[src/rtl/serial_add_controller_if.sv]
// Handshake and result bundle for serial_add_controller.
// The requester drives start/operands; the controller returns status and result.
interface serial_add_controller_if #(
    parameter int unsigned WIDTH = 8
);
    logic             start;
    logic [WIDTH-1:0] a;
    logic [WIDTH-1:0] b;
    logic             cin;
    logic             ready;
    logic             busy;
    logic [WIDTH-1:0] sum;
    logic             cout;
    logic             done;

    modport master (
        output start, a, b, cin,
        input  ready, busy, sum, cout, done
    );

    modport slave (
        input  start, a, b, cin,
        output ready, busy, sum, cout, done
    );
endinterface

[src/rtl/serial_add_controller.sv]
// Bit-serial WIDTH-bit adder built around one registered full-adder slice.
// Operands are consumed LSB-first, one bit per clock, with the carry fed back.
module serial_add_controller #(
    parameter int unsigned WIDTH = 8
) (
    input  logic                      clock,
    input  logic                      reset,
    serial_add_controller_if.slave    bus
);
    localparam int unsigned CW = (WIDTH > 1) ? $clog2(WIDTH) : 1;

    typedef enum logic [1:0] {
        IDLE = 2'd0,
        RUN  = 2'd1,
        DONE = 2'd2
    } state_t;

    state_t           state;
    state_t           state_nx;

    logic [WIDTH-1:0] sa;
    logic [WIDTH-1:0] sb;
    logic [WIDTH-1:0] psum;
    logic [WIDTH-1:0] psum_nx;
    logic [CW-1:0]    cnt;
    logic             carry;
    logic [WIDTH-1:0] sum_r;
    logic             cout_r;

    logic             load;
    logic             step;
    logic             last;
    logic             fa_s;
    logic             fa_c;

    // Full-adder slice on the current LSBs; its sum bit enters the partial sum at the MSB.
    always_comb begin
        fa_s    = sa[0] ^ sb[0] ^ carry;
        fa_c    = (sa[0] & sb[0]) | (sa[0] & carry) | (sb[0] & carry);
        psum_nx = (psum >> 1) | (WIDTH'(fa_s) << (WIDTH - 1));
        last    = (cnt == CW'(WIDTH - 1));
    end

    always_comb begin
        state_nx = state;
        load     = 1'b0;
        step     = 1'b0;
        case (state)
            IDLE: begin
                if (bus.start) begin
                    load     = 1'b1;
                    state_nx = RUN;
                end
            end
            RUN: begin
                step = 1'b1;
                if (last) begin
                    state_nx = DONE;
                end
            end
            DONE:    state_nx = IDLE;
            default: state_nx = IDLE;
        endcase
    end

    always_ff @(posedge clock) begin
        if (reset) begin
            state <= IDLE;
        end else begin
            state <= state_nx;
        end
    end

    always_ff @(posedge clock) begin
        if (reset) begin
            sa     <= '0;
            sb     <= '0;
            psum   <= '0;
            cnt    <= '0;
            carry  <= 1'b0;
            sum_r  <= '0;
            cout_r <= 1'b0;
        end else if (load) begin
            sa    <= bus.a;
            sb    <= bus.b;
            carry <= bus.cin;
            cnt   <= '0;
        end else if (step) begin
            sa    <= sa >> 1;
            sb    <= sb >> 1;
            carry <= fa_c;
            psum  <= psum_nx;
            cnt   <= cnt + CW'(1);
            // Result registers only move on the final bit, so partial sums are never visible.
            if (last) begin
                sum_r  <= psum_nx;
                cout_r <= fa_c;
            end
        end
    end

    assign bus.ready = (state == IDLE);
    assign bus.busy  = (state != IDLE);
    assign bus.done  = (state == DONE);
    assign bus.sum   = sum_r;
    assign bus.cout  = cout_r;
endmodule

[src/flat_wrapper.sv]
// flat-port wrapper written by rule: the top's interface ports become plain ports
module serial_add_controller_flat 
#(
    parameter int unsigned WIDTH = 8
)
  (clock, reset, bus_start, bus_a, bus_b, bus_cin, bus_ready, bus_busy, bus_sum, bus_cout, bus_done);
  serial_add_controller_if #(.WIDTH(WIDTH)) bus_i ();
  input  logic clock;
  input  logic reset;
  input wire logic [$bits(bus_i.start)-1:0] bus_start;
  input wire logic [$bits(bus_i.a)-1:0] bus_a;
  input wire logic [$bits(bus_i.b)-1:0] bus_b;
  input wire logic [$bits(bus_i.cin)-1:0] bus_cin;
  output wire logic [$bits(bus_i.ready)-1:0] bus_ready;
  output wire logic [$bits(bus_i.busy)-1:0] bus_busy;
  output wire logic [$bits(bus_i.sum)-1:0] bus_sum;
  output wire logic [$bits(bus_i.cout)-1:0] bus_cout;
  output wire logic [$bits(bus_i.done)-1:0] bus_done;
  assign bus_i.start = bus_start;
  assign bus_i.a = bus_a;
  assign bus_i.b = bus_b;
  assign bus_i.cin = bus_cin;
  assign bus_ready = bus_i.ready;
  assign bus_busy = bus_i.busy;
  assign bus_sum = bus_i.sum;
  assign bus_cout = bus_i.cout;
  assign bus_done = bus_i.done;
  serial_add_controller #(.WIDTH(WIDTH)) u_core (.clock(clock), .reset(reset), .bus(bus_i));
endmodule
[config.mk]
export PLATFORM = ihp-sg13g2
export DESIGN_NAME = serial_add_controller_flat
export DESIGN_NICKNAME = d
export VERILOG_FILES = /design/src/rtl/serial_add_controller_if.sv /design/src/rtl/serial_add_controller.sv /design/src/flat_wrapper.sv
export SDC_FILE = /design/constraint.sdc
export NUM_CORES = 1
export LEC_CHECK = 0
export BUFFER_PORTS_ARGS = -buffer_cell sg13g2_buf_2
export CAP_MARGIN = 10
export CORE_MARGIN = 35
export CORE_UTILIZATION = 50
export CTS_CLUSTER_DIAMETER = 120
export DETAILED_ROUTE_END_ITERATION = 8
export MAX_ROUTING_LAYER = Metal4
export PLACE_DENSITY = 0.8
export SETUP_SLACK_MARGIN = 0.02
export SYNTH_ARGS = -nofsm -noshare
export SYNTH_HDL_FRONTEND = slang
export SYNTH_SLANG_ARGS = --single-unit
[constraint.sdc]
create_clock -name clock -period 0.8 [get_ports clock]
set_input_delay 0.04 -clock clock [delete_from_list [all_inputs] [get_ports clock]]
set_output_delay 0.04 -clock clock [all_outputs]
set_load 0.02 [all_outputs]
### Yosys cells after proc, flatten, opt, wreduce, memory -nomap -nowiden

Cells that the tools add are included.

| word-level totals | value |
|---|---|
| output and inout port bits | 12 |
| flip-flop bits (word level) | 39 |
| input port bits | 20 |
| logic and storage cells | 42 |

| operators by class | value |
|---|---|
| bitwise logic cells | 9 |
| reduce and logical (&&, ||, !) cells | 7 |
| add/subtract/negate cells | 1 |
| multiplexer cells | 12 |
| eq/ne operators | 5 |

Operators by type and width:

| cell | number |
|---|---|
| 8-bit 2-to-1 mux | 4 |
| 7-bit by 8-bit OR with 8-bit output | 1 |
| 1-bit 2-to-1 mux | 5 |
| 2-bit 2-to-1 mux | 2 |
| 2-bit case mux with 2 select lines | 1 |
| 2-bit AND reduction | 2 |
| 2-bit nonzero test | 2 |
| 3-bit by 1-bit adder with 3-bit output, second input constant | 1 |
| 1-bit AND | 3 |
| 3-bit equality test, second input constant | 1 |
| 3-bit AND reduction | 1 |
| 2-bit by 1-bit equality test with 1-bit output, second input constant | 1 |
| 2-bit equality test, second input constant | 1 |
| 2-bit logical NOT | 1 |
| 2-bit by 1-bit inequality test with 1-bit output, second input constant | 1 |
| 2-bit inequality test, second input constant | 1 |
| 1-bit OR | 2 |
| 2-bit OR reduction | 1 |
| 1-bit XOR | 2 |
| 1-bit inverter | 1 |

### Logic depth before layout (Yosys ltp)

Gate-level depths: netlist of the first run.

| logic depth | value |
|---|---|
| word-level depth | 5 |
| depth in mapped cells | 6 |
| mapped depth without buffers | 4 |

### Worst setup path after synthesis of the first run

Ideal clock, no wire load.

| timing | value |
|---|---|
| kind | register -> register |
| start | register u_core.state[0] |
| end | register u_core.sb[2] |
| setup slack | -59 ps |
| clock period less this slack | 859 ps |
| arrival time | 731 ps |
| path buffers | 1 |
| library setup time | 128 ps |
| cell stages (with the launch flop) | 6 |
| required time | 672 ps |
| cell sequence | dfrbpq_1 nor2_2 and2_1 buf_2 a22oi_1 a21oi_2 |

| between the ends | value |
|---|---|
| longest elaborated chain between the ends | 3 |
| elaborated cells on any way between the ends | 6 |
| those cells by class | eq/ne (1); mux (3); reduce/logical (2) |

RTL lines:

| item | line | source |
|---|---|---|
| start, declared | serial_add_controller.sv:18 | `state_t state;` |
| start signal, assigned | serial_add_controller.sv:70 | `state <= state_nx;` |
| 2-bit logical NOT (*) | n/a |  |
| via bus_ready | flat_wrapper.sv:14 | `output wire logic [$bits(bus_i.ready)-1:0] bus_ready;` |
| 1-bit 2-to-1 mux (*) | serial_add_controller.sv:48 | `case (state)` |
| 8-bit 2-to-1 mux / 2-bit nonzero test (equally long branches) | n/a |  |
| end signal, assigned | serial_add_controller.sv:85 | `sb <= bus.b;` |
| end signal, assigned | serial_add_controller.sv:90 | `sb <= sb >> 1;` |
| end, declared | serial_add_controller.sv:22 | `logic [WIDTH-1:0] sb;` |

The timed path passes the listed nets; every way through them passes the cells marked *.
A chain may end at the register's enable or synchronous reset.

### Worst setup path after layout of the first run

| timing | value |
|---|---|
| start | register u_core.state[0] |
| end | register u_core.sum_r[2], in the netlist u_core.bus.sum[2] |

| between the ends | value |
|---|---|
| longest elaborated chain between the ends | 4 |
| elaborated cells on any way between the ends | 6 |
| those cells by class | eq/ne (1); mux (2); bitwise (1); reduce/logical (2) |

RTL lines:

| item | line | source |
|---|---|---|
| 2-bit logical NOT | serial_add_controller.sv:48 |  |
| 1-bit 2-to-1 mux | serial_add_controller.sv:48 |  |
| 1-bit inverter (no line) | n/a |  |
| 3-bit AND reduction (no line) (*) | n/a |  |
| end signal, assigned | serial_add_controller.sv:96 | `sum_r <= psum_nx;` |
| end, declared | serial_add_controller.sv:27 | `logic [WIDTH-1:0] sum_r;` |

Mark *: on every way between the ends. The rest lies on a longest branch, timed or not.

==> summary.md, run 1 <==
| Metric | Value |
|---|---|
| Clock transition at path regs | 40 ps |
| Maximum clock frequency | 1.15 GHz |
| Total of buffers placed on input and output ports | 31 |
| Wl on Metal2 | 4.12 mm |
| Worst hold path type | input pin to register |
| Final core utilization | 0.792 |
| Post-route cell area | 4770 µm² |
| Number of different library cells in the post-synthesis netlist | 23 |
| Global-route congestion overflow total | 0 |
| Placed inst area | 4030 µm² |
| Final Hold Viols | 0 |
| Die Footprint | 22,500 µm² |
| Power density cells | 862 nW/µm² |
| PnR worst setup slack | -66.9 ps |
| Setup repair after global routing missed its margin | yes |
| Peak supply drop | 4370 µV |
| Remaining antenna violation count | 0 |
| TritonRoute pass-1 iters | 4 |
| Final Skew | 4.89 ps |
| Nature of the critical path endpoint | register |
| Htree depth | 3 |
| Combined global-route utilization of all metal layers | 0.0556 |
| Crit path buf inv count | 2 |
| Violated checks | negative setup slack |
| Commonest non-fill, non-tap cell in the layout | sg13g2_nand2_2 |
| Post-detail-place hpwl | 4.67 mm |
| Static leakage | 122 nW |
| Total number of nets in the final design | 307 |
| Area added between synthesis and finish | 48.6% |
| Maximum buffer depth of the clock tree | 2 |
| Tap cell count | 0 |
| Ratio of cells with drive above 1 in the final layout | 0.497 |
| Cell chain of the critical path | buf_2 > nand2b_1 > or2_1 > buf_8 > nand2_2 > a21oi_2 |
| Length of routed Metal3 wiring | 2.59 mm |
| Final clock period utilization by the worst path | 1.08 |
| Average detailed-routed wire length per instance | 23.3 µm |
| Leading cell types in the layout, fill and taps excluded | sg13g2_nand2_2, sg13g2_tiehi, sg13g2_buf_2, sg13g2_dfrbpq_1, sg13g2_a21oi_2 |
| Number of max-cap violations | 0 |
| Die W | around 150 µm |
| Worst hold margin | around 42 ps |
| DR WL Metal4 | between 90 and 100 µm |
| Violation count after the first detailed-route iteration | 90 |
| Pins over their fanout limit | 0 |
| Total DRC errors in the routed layout | 0 |
| YS warnings | 1 |
| Pins Over Slew Limit | 0 |
| Skew-Pair Late Insertion Delay | about 230 ps |
| Worst r2r src | u_core.state[0] |
| Register area share after synthesis | 0.580 |
| Routability congestion estimate | 0.601 |
| Status | complete, but fails checks |
| Critical path data arrival time | just under 1000 ps |
| Cell Count Post-Placement | around 260 |
| Sequential standard cell area | between 1500 and 2000 µm² |
| Core Area | 6020 µm² |
| Wire length of the first global-routing pass | between 10 and 15 mm |
| Maximum single-stage delay on the critical path | 200 ps |
| Number of antenna diodes | 0 |
| Synthesized area per cell | 18.1 µm² |
| Most common flop cell mapped by yosys | sg13g2_dfrbpq_1 |
| Number of top-level design ports | 32 |
| Pin count of the biggest net entering global routing | 9 |
| Count of placed standard cells in the final layout, fillers left out | 292 |
| Maximum fanout along the worst path | 6 |
| TritonCTS clock tree | built |
| Actual transition at the worst max-transition pin | between 200 and 250 ps |
| Post-synthesis instance total | 177 |
| Initial antenna violation count | 0 |
| Routed vias/inst | approximately 5.2 |
| Number of clock sinks | 38 |
| Crit path kind | register to register |
| Critical path startpoint | u_core.state[0] |
| Library cell contributing the largest single delay on the critical path | sg13g2_dfrbpq_2 |
| Area used by multi-input combinational logic | 1420 µm² |
| Routed Wire Length | 6.81 mm |
| Initial Util | 0.533 |
| Clock Root Buffer | sg13g2_buf_4 |
| Hold Startpoint | bus_start |
| Number of buffers added by the clock tree synthesis step | 9 |
| Synthesis-stage register bit count | 38 |
| Std-Cell Rows | 20 |
| Total via count in the routed design | about 1,500 |
| Number of global-route vias before repair | 1,508 |
| Min Tclk post-route | 867 ps |
| Post-synthesis cell area | around 3200 µm² |
| Critical Path Start Type | register |
| Setup-failing EPs final | 32 |
| Final-layout fill cell count | 218 |
| Required arrival time at the worst endpoint | 900 ps |
| Die Y | 150 µm |
| Slew Limit Headroom | 0.909 |
| Cell class contributing the biggest share of worst-path delay | simple AND/OR/NAND/NOR gates |
## final cells by class
type / instances / area share
sequential: 38 / 0.392
multi-input combinational: 125 / 0.298
timing repair buffer: 74 / 0.214
tie: 38 / 0.0578
clock buffer: 14 / 0.0350
clock inverter: 2 / 0.00228
inverter: 1 / 0.00152
## what timing repair did
item                                    in CTS  in global routing
resized for setup                           40                 34
endpoints found under the hold margin        3                  0
hold buffers                                 3                  0
pin swaps                                   51                 10
endpoints found under the setup margin      37                 41
setup buffers                                8                  3
## cells by family after synthesis
family | Yosys count | synth area share
other cells | 1 | 0.00226
simple gates | 69 | 0.178
flops | 38 | 0.580
buf+inv | 13 | 0.0464
xor+xnor | 5 | 0.0226
compound gates | 51 | 0.171
## cells in the mapped netlist (all sizes together) (2+ instances only)
cell type  instances  area [µm²]
a21oi             36         386
a22oi             15         163
buf               12         143
dfrbpq            38        1860
nand2             52         414
nand3              4        36.3
nor2               5        43.5
nor2b              2        21.8
nor3               3        27.2
xnor2              3        43.5
xor2               2        29.0
## final timing paths
path / slack (ps) / end / depth (start not counted)
max: -70 / u_core.bus.sum[2] / 6
min: 40 / u_core.state[0] / 3
max reg2reg: -70 / u_core.bus.sum[2] / 6
min reg2reg: 300 / u_core.bus.sum[0] / 2
## registers in the layout, summed over array words and instances (netlist names)
| signal | cells |
|---|---|
| u_core.bus.cout | 1 |
| u_core.sa | 8 |
| u_core.cnt | 3 |
| u_core.psum | 7 |
| u_core.sb | 8 |
| u_core.state | 2 |
| u_core.carry | 1 |
| u_core.bus.sum | 8 |
## routing by layer
layer / GRT usage / up-vias / part of all wire
Metal1: - / 821 / -
Metal2: 0.112 / 687 / 0.61
Metal3: 0.0551 / 18 / 0.38
Metal4: 0 / 0 / 0.014
Metal5: - / - / 0
## worst reg2reg max path, stage by stage (launching register included)
cell             delay, ps
sg13g2_dfrbpq_2        200
sg13g2_buf_2            90
sg13g2_nand2b_1         90
sg13g2_or2_1           170
sg13g2_buf_8           110
sg13g2_nand2_2          40
sg13g2_a21oi_2          50
## power breakdown
group          total (W)  switching [W]  internal (W)
logic           0.000494       0.000231      0.000263
registers        0.00268      0.0000308       0.00265
clock network   0.000934       0.000444      0.000489
## through the flow
step | worst slack, ps | power, W | TNS, ps
global placement | -37.5 | 0.00305 | -419
finish | -66.9 | 0.00411 | -1380
CTS | -48.4 | 0.00405 | -710
detailed placement | -61.8 | 0.00306 | -834
floorplan | -36.4 | 0.00292 | -502
global route | -115 | 0.00425 | -2570
(Power assumes the default switching activity.)
==> run 2, diff against run 1 <==
Settings changed: REMOVE_ABC_BUFFERS from default to 1.
==> run 2 against run 1 <==
The flow still finishes with violations (negative setup slack). Largest power group unchanged. Die area unchanged. Non-clock buffer count unchanged. Largest cell class unchanged. Clock power decreased by 10%. Routed wire length decreased by 5.0%. First-iteration DRC count increased by 16%. Sequential power about the same. Sequential share of layout area increased by 2.9 points. Critical path depth unchanged. Design area decreased by 7.0%.
==> summary.md, run 2 (synthesis gave the netlist of run 1 again) <==
| Metric | Value |
|---|---|
| Status | complete, but fails checks (unchanged) |
| Violated checks | negative setup slack (unchanged) |
| Nature of the critical path endpoint | register (unchanged) |
| Routed vias/inst | 5.21 (was 5.23) |
| Final Skew | 6.94 ps (was 4.89 ps) |
| Skew-Pair Late Insertion Delay | 230 ps (about the same) |
| Die W | 150 µm (unchanged) |
| Worst r2r src | u_core.state[0] (unchanged) |
| Number of cells on the worst reg-to-reg path | 6 (unchanged) |
| Violation count after the first detailed-route iteration | 104 (was 90) |
| Total negative slack for setup checks | -2090 ps (was -1380 ps) |
| Maximum fanout along the worst path | 8 (was 6) |
| Initial Util | 0.533 (unchanged) |
| Number of buffers added by the clock tree synthesis step | 9 (unchanged) |
| Wire length of the first global-routing pass | 10.3 mm (was 10.0 mm) |
| Hold depth | 3 (unchanged) |
| Average detailed-routed wire length per instance | 22.5 µm (was 23.3 µm) |
| Setup slack after placement | -127 ps (was -61.8 ps) |
| Core Area | 6020 µm² (unchanged) |
| Peak supply drop | 7230 µV (was 4370 µV) |
| Post-detail-place hpwl | 4.78 mm (was 4.67 mm) |
| Wl on Metal2 | 3.86 mm (was 4.12 mm) |
| Combined global-route utilization of all metal layers | 0.0573 (was 0.0556) |
| Remaining antenna violation count | 0 (unchanged) |
| Actual transition at the worst max-transition pin | 168 ps (was 228 ps) |
| Pin count of the biggest net entering global routing | 9 (unchanged) |
| Number of clock sinks | 38 (unchanged) |
| Tap cell count | 0 (unchanged) |
| Critical R2R Capture | u_core.sb[1] (was u_core.bus.sum[2]) |
| Initial antenna violation count | 0 (unchanged) |
| Area added between synthesis and finish | 38.1% (was 48.6%) |
| Number of max-cap violations | 0 (unchanged) |
| Register-to-Register Setup Slack | -100 ps (was -70 ps) |
| Number of top-level design ports | 32 (unchanged) |
| Setup repair after global routing missed its margin | yes (unchanged) |
| Final-layout fill cell count | 287 (was 218) |
| Routability congestion estimate | 0.610 (was 0.601) |
| Std-Cell Rows | 20 (unchanged) |
| Maximum clock frequency | 1.11 GHz (was 1.15 GHz) |
| Slew Limit Headroom | 0.933 (was 0.909) |
| Global-route congestion overflow total | 0 (unchanged) |
| Routed Wire Length | 6.47 mm (was 6.81 mm) |
| Critical path data arrival time | 990 ps (was 970 ps) |
| PnR worst setup slack | -100 ps (was -66.9 ps) |
| Commonest non-fill, non-tap cell in the layout | sg13g2_tiehi (was sg13g2_nand2_2) |
| Hold Startpoint | bus_start (unchanged) |
| Number of global-route vias before repair | 1,565 (was 1,508) |
| Total number of nets in the final design | 307 (unchanged) |
| Total DRC errors in the routed layout | 0 (unchanged) |
| Min Tclk post-route | 900 ps (was 867 ps) |
| Clock transition at path regs | 50 ps (was 40 ps) |
| Die Y | 150 µm (unchanged) |
| Total of buffers placed on input and output ports | 31 (unchanged) |
| Setup-failing EPs final | 39 (was 32) |
| Final Hold Viols | 0 (unchanged) |
| DR WL Metal4 | 206 µm (was 96 µm) |
| Required arrival time at the worst endpoint | 890 ps (was 900 ps) |
| Die Footprint | 22,500 µm² (unchanged) |
| TritonCTS clock tree | built (unchanged) |
| Number of antenna diodes | 0 (unchanged) |
| Crit path kind | register to register (unchanged) |
| Htree depth | 3 (unchanged) |
| Ratio of cells with drive above 1 in the final layout | 0.394 (was 0.497) |
| Static leakage | 125 nW (was 122 nW) |
| TritonRoute pass-1 iters | 4 (unchanged) |
| Length of routed Metal3 wiring | 2.40 mm (was 2.59 mm) |
| Worst hold path type | input pin to register (unchanged) |
| Maximum buffer depth of the clock tree | 2 (unchanged) |
| Leading cell types in the layout, fill and taps excluded | sg13g2_tiehi, sg13g2_buf_2, sg13g2_dfrbpq_1 (was sg13g2_nand2_2, sg13g2_tiehi, sg13g2_buf_2, sg13g2_dfrbpq_1, sg13g2_a21oi_2) |
| Power density cells | 885 nW/µm² (was 862 nW/µm²) |
| Clock Root Buffer | sg13g2_buf_4 (unchanged) |
| Min-Delay Endpoint | u_core.state[0] (unchanged) |
| Pins over their fanout limit | 0 (unchanged) |
| Critical Path Start Type | register (unchanged) |
| Pins Over Slew Limit | 0 (unchanged) |
| Total via count in the routed design | 1,496 (was 1,526) |
| Final clock period utilization by the worst path | 1.13 (was 1.08) |
run 2: layer usage:
metal | GRT usage | part of all wire | vias to the layer above
Metal2 | 0.116 | 0.60 | 650
Metal5 | - | 0 | -
Metal4 | 0 | 0.032 | 0
Metal3 | 0.0558 | 0.37 | 30
Metal1 | - | - | 816
run 2: cell type report:
type / count / area, µm² / area share
clock inverter: 2 / 10.9 / 0.00246
multi-input combinational: 125 / 1300 / 0.293
sequential: 38 / 1870 / 0.421
timing repair buffer: 74 / 842 / 0.190
clock buffer: 9 / 131 / 0.0295
inverter: 1 / 10.9 / 0.00246
tie: 38 / 276 / 0.0622
run 2: where the power goes:
group	internal (W)	switching [W]
registers	0.00265	0.0000290
logic	0.000201	0.000202
clock network	0.000419	0.000419
run 2: how the worst max path moves through the flow:
stage,slack [ps],from,endpoint,cells after the start
after floorplan,-280,u_core.state[0],u_core.carry,4
after global placement,-50,u_core.state[0],u_core.carry,4
after detailed placement,-130,u_core.state[0],u_core.sb[1],5
after CTS,-100,u_core.state[0],u_core.sb[1],6
after global routing,-150,u_core.state[0],u_core.sb[1],6
final,-100,u_core.state[0],u_core.sb[1],6
run 2: worst max-delay path, cell delays in order (launching register included):
cell and delay (ps):
sg13g2_dfrbpq_2 200, sg13g2_nor2b_2 120, sg13g2_buf_1 80, sg13g2_a21oi_2 100, sg13g2_buf_8 120, sg13g2_nand2_2 60
sg13g2_a21oi_2 80
run 2: through the flow:
step | power (W) | hold WS [ps] | instances | area (µm²) | utilization
after floorplan | 0.00285 | 89.9 | 202 | 3330 | -
after global placement | 0.00301 | 215 | 265 | 3940 | 0.654
after detailed placement | 0.00302 | 221 | 265 | 3940 | 0.654
after CTS | 0.00392 | 31.8 | 285 | 4370 | 0.725
after global routing | 0.00406 | 23.2 | 287 | 4430 | 0.736
final | 0.00392 | 31.7 | 287 | 4430 | 0.736
run 2: timing repair:
item                       in CTS  in global routing
hold endpoints to repair        2                  0
pin swaps                      34                  7
setup endpoints to repair      38                 41
gates resized for setup        39                 11
setup buffers                   7                  2
hold buffers                    2                  0
==> run 3, diff against run 2 <==
Settings changed: CAP_MARGIN 10 to default, SKIP_LAST_GASP from default to 1.
==> run 3 against run 2 <==
Design area stayed put. Sequential share of layout area stayed put. Sequential power hardly changed. Clock-buffer cell count stayed put. Register-to-register slack hardly changed. Critical path depth stayed put. First-iteration DRC count is 0.96% higher. The run still ends with negative setup slack unresolved. Clock skew hardly changed. Critical path type unchanged. Highest routed layer unchanged. Maximum frequency is 0.43% higher.
==> summary.md, run 3 (synthesis gave the netlist of run 1 again) <==
| Metric | Value |
|---|---|
| Status | complete, but fails checks (unchanged) |
| Violated checks | negative setup slack (unchanged) |
| Critical Path Start Type | register (unchanged) |
| Pin count of the biggest net entering global routing | 9 (unchanged) |
| Remaining antenna violation count | 0 (unchanged) |
| Worst hold path type | input pin to register (unchanged) |
| Worst r2r src | u_core.state[0] (unchanged) |
| Total via count in the routed design | 1,503 (was 1,496) |
| Sequential standard cell area | 1870 µm² (unchanged) |
| Violation count after the first detailed-route iteration | 105 (was 104) |
| Cell Count Post-Placement | 265 (unchanged) |
| Number of cells on the worst reg-to-reg path | 6 (unchanged) |
| Clock Root Buffer | sg13g2_buf_4 (unchanged) |
| Area added between synthesis and finish | 38.1% (unchanged) |
| PnR worst setup slack | -96.1 ps (was -100 ps) |
| Metal3 track demand over resource in global routing | 0.0555 (was 0.0558) |
| Library cell contributing the largest single delay on the critical path | sg13g2_dfrbpq_2 (unchanged) |
| Routed vias/inst | 5.20 (was 5.21) |
| Pins over their fanout limit | 0 (unchanged) |
| Placed inst area | 3940 µm² (unchanged) |
| Min Tclk post-route | 896 ps (was 900 ps) |
| Routed Wire Length | 6.46 mm (was 6.47 mm) |
| Initial Util | 0.533 (unchanged) |
| Post-route cell area | 4430 µm² (unchanged) |
| Skew-Pair Late Insertion Delay | 220 ps (was 230 ps) |
| Pins Over Slew Limit | 0 (unchanged) |
| Busiest layer in global routing | Metal2 (unchanged) |
| Hold Startpoint | bus_start (unchanged) |
| Min-Delay Endpoint | u_core.state[0] (unchanged) |
| Crit path buf inv count | 2 (unchanged) |
| Number of antenna diodes | 0 (unchanged) |
| Switch share | 0.166 (about the same) |
| Die Footprint | 22,500 µm² (unchanged) |
| Die Y | 150 µm (unchanged) |
| Die W | 150 µm (unchanged) |
| Final Skew | 6.90 ps (was 6.94 ps) |
| Actual transition at the worst max-transition pin | 174 ps (was 168 ps) |
| Total of buffers placed on input and output ports | 31 (unchanged) |
| Tap cell count | 0 (unchanged) |
| Combined global-route utilization of all metal layers | 0.0569 (was 0.0573) |
| TritonRoute pass-1 iters | 4 (unchanged) |
| Static leakage | 125 nW (about the same) |
| Maximum single-stage delay on the critical path | 200 ps (about the same) |
| Total number of nets in the final design | 309 (was 307) |
| Metal4 capacity usage during global routing | 0 (unchanged) |
| Maximum clock frequency | 1.12 GHz (was 1.11 GHz) |
| Required arrival time at the worst endpoint | 890 ps (about the same) |
| Number of buffers added by the clock tree synthesis step | 9 (unchanged) |
| Number of clock sinks | 38 (unchanged) |
| Initial antenna violation count | 0 (unchanged) |
| Leading cell types in the layout, fill and taps excluded | sg13g2_tiehi, sg13g2_buf_2, sg13g2_dfrbpq_1 (unchanged) |
| Post-detail-place hpwl | 4.78 mm (unchanged) |
| Combinational group share of total power | 0.103 (about the same) |
| Htree depth | 3 (unchanged) |
| Final clock period utilization by the worst path | 1.12 (was 1.13) |
| Number of global-route vias before repair | 1,570 (was 1,565) |
| Commonest non-fill, non-tap cell in the layout | sg13g2_tiehi (unchanged) |
| Wire length of the first global-routing pass | 10.3 mm (about the same) |
| Routability congestion estimate | 0.610 (unchanged) |
| Slew Limit Headroom | 0.931 (was 0.933) |
| Total DRC errors in the routed layout | 0 (unchanged) |
| Maximum fanout along the worst path | 8 (unchanged) |
| Register-to-Register Setup Slack | -100 ps (about the same) |
| Clock transition at path regs | 40 ps (was 50 ps) |
| TritonCTS clock tree | built (unchanged) |
| Core Area | 6020 µm² (unchanged) |
| Hold depth | 3 (unchanged) |
| Global-route congestion overflow total | 0 (unchanged) |
| Std-Cell Rows | 20 (unchanged) |
| Nature of the critical path endpoint | register (unchanged) |
| Crit path top cell by count | sg13g2_a21oi_2 (unchanged) |
| Setup-failing EPs final | 39 (unchanged) |
| Setup repair after global routing missed its margin | yes (unchanged) |
| Peak supply drop | 13,300 µV (was 7230 µV) |
| Share of power burned in the clock network | 0.213 (was 0.214) |
| Metal2 GRT Util | 0.115 (was 0.116) |
| Power density cells | 885 nW/µm² (about the same) |
| Number of max-cap violations | 0 (unchanged) |
| Maximum buffer depth of the clock tree | 2 (unchanged) |
| Average detailed-routed wire length per instance | 22.3 µm (was 22.5 µm) |
| Critical path data arrival time | 990 ps (about the same) |
| NetSw | 0.000650 W (was 0.000651 W) |
| Ratio of cells with drive above 1 in the final layout | 0.377 (was 0.394) |
| Crit path kind | register to register (unchanged) |
| Sequential Power Share | 0.683 (about the same) |
| Cell class contributing the biggest share of worst-path delay | flip-flops (unchanged) |
| Area used by multi-input combinational logic | 1280 µm² (was 1300 µm²) |
| Final-layout fill cell count | 286 (was 287) |
| Count of placed standard cells in the final layout, fillers left out | 289 (was 287) |
| Number of top-level design ports | 32 (unchanged) |
| Final Hold Viols | 0 (unchanged) |
| Int Pwr | 0.00327 W (about the same) |
| Cell chain of the critical path | nor2b_2 > buf_1 > a21oi_2 > buf_8 > nand2_2 > a21oi_2 (unchanged) |
| Critical R2R Capture | u_core.sb[1] (unchanged) |
[run 3: final cells by class]
class / count / area share
Timing Repair Buffer: 76 / 0.193
Tie cell: 38 / 0.0622
Sequential cell: 38 / 0.421
Multi-Input combinational cell: 125 / 0.290
Inverter: 1 / 0.00246
Clock buffer: 9 / 0.0295
Clock inverter: 2 / 0.00246
[run 3: power groups by stage]
stage | combinational, W | clock, W | sequential (W)
global route | 0.000443 | 0.000939 | 0.00268
finish | 0.000406 | 0.000838 | 0.00268
detailed placement | 0.000315 | 0 | 0.00271
global placement | 0.000307 | 0 | 0.00271
CTS | 0.000376 | 0.000861 | 0.00268
floorplan | 0.000150 | 0 | 0.00270
[run 3: worst min-delay path, cell delays in order]
cell	delay [ps]
sg13g2_buf_2	80
sg13g2_nand2_2	50
sg13g2_a21oi_2	60
[run 3: how the worst max path moves through the flow]
stage | from | end | slack (ps) | cells past startpoint
floorplan | u_core.state[0] | u_core.carry | -280 | 4
global placement | u_core.state[0] | u_core.carry | -50 | 4
detailed placement | u_core.state[0] | u_core.sb[1] | -130 | 5
CTS | u_core.state[0] | u_core.sb[1] | -100 | 6
global route | u_core.state[0] | u_core.sb[1] | -150 | 6
finish | u_core.state[0] | u_core.sb[1] | -100 | 6
[run 3: per-stage QoR]
stage               utilization  total power, W  setup TNS, ps  setup slack [ps]  hold WS, ps
floorplan                     -         0.00285          -5800              -277         89.9
global placement          0.654         0.00301           -747             -52.7          215
detailed placement        0.654         0.00302          -1770              -127          221
CTS                       0.722         0.00392          -1400             -95.6         31.8
global route              0.736         0.00407          -4400              -149         22.4
finish                    0.736         0.00392          -2090             -96.1         33.9
[run 3: repair_timing]
action / CTS / global route
hold endpoints to repair: 2 / 0
setup endpoints to repair: 38 / 41
pin swaps: 27 / 9
gates resized for setup: 37 / 10
gates cloned: 0 / 0
setup buffers: 7 / 4
hold buffers: 2 / 0
[run 3: routing by layer]
layer	share of wire	wire length, µm	vias up
Metal1	-	-	820
Metal2	0.60	3890	661
Metal3	0.38	2430	22
Metal4	0.022	143	0
Metal5	0	0	-
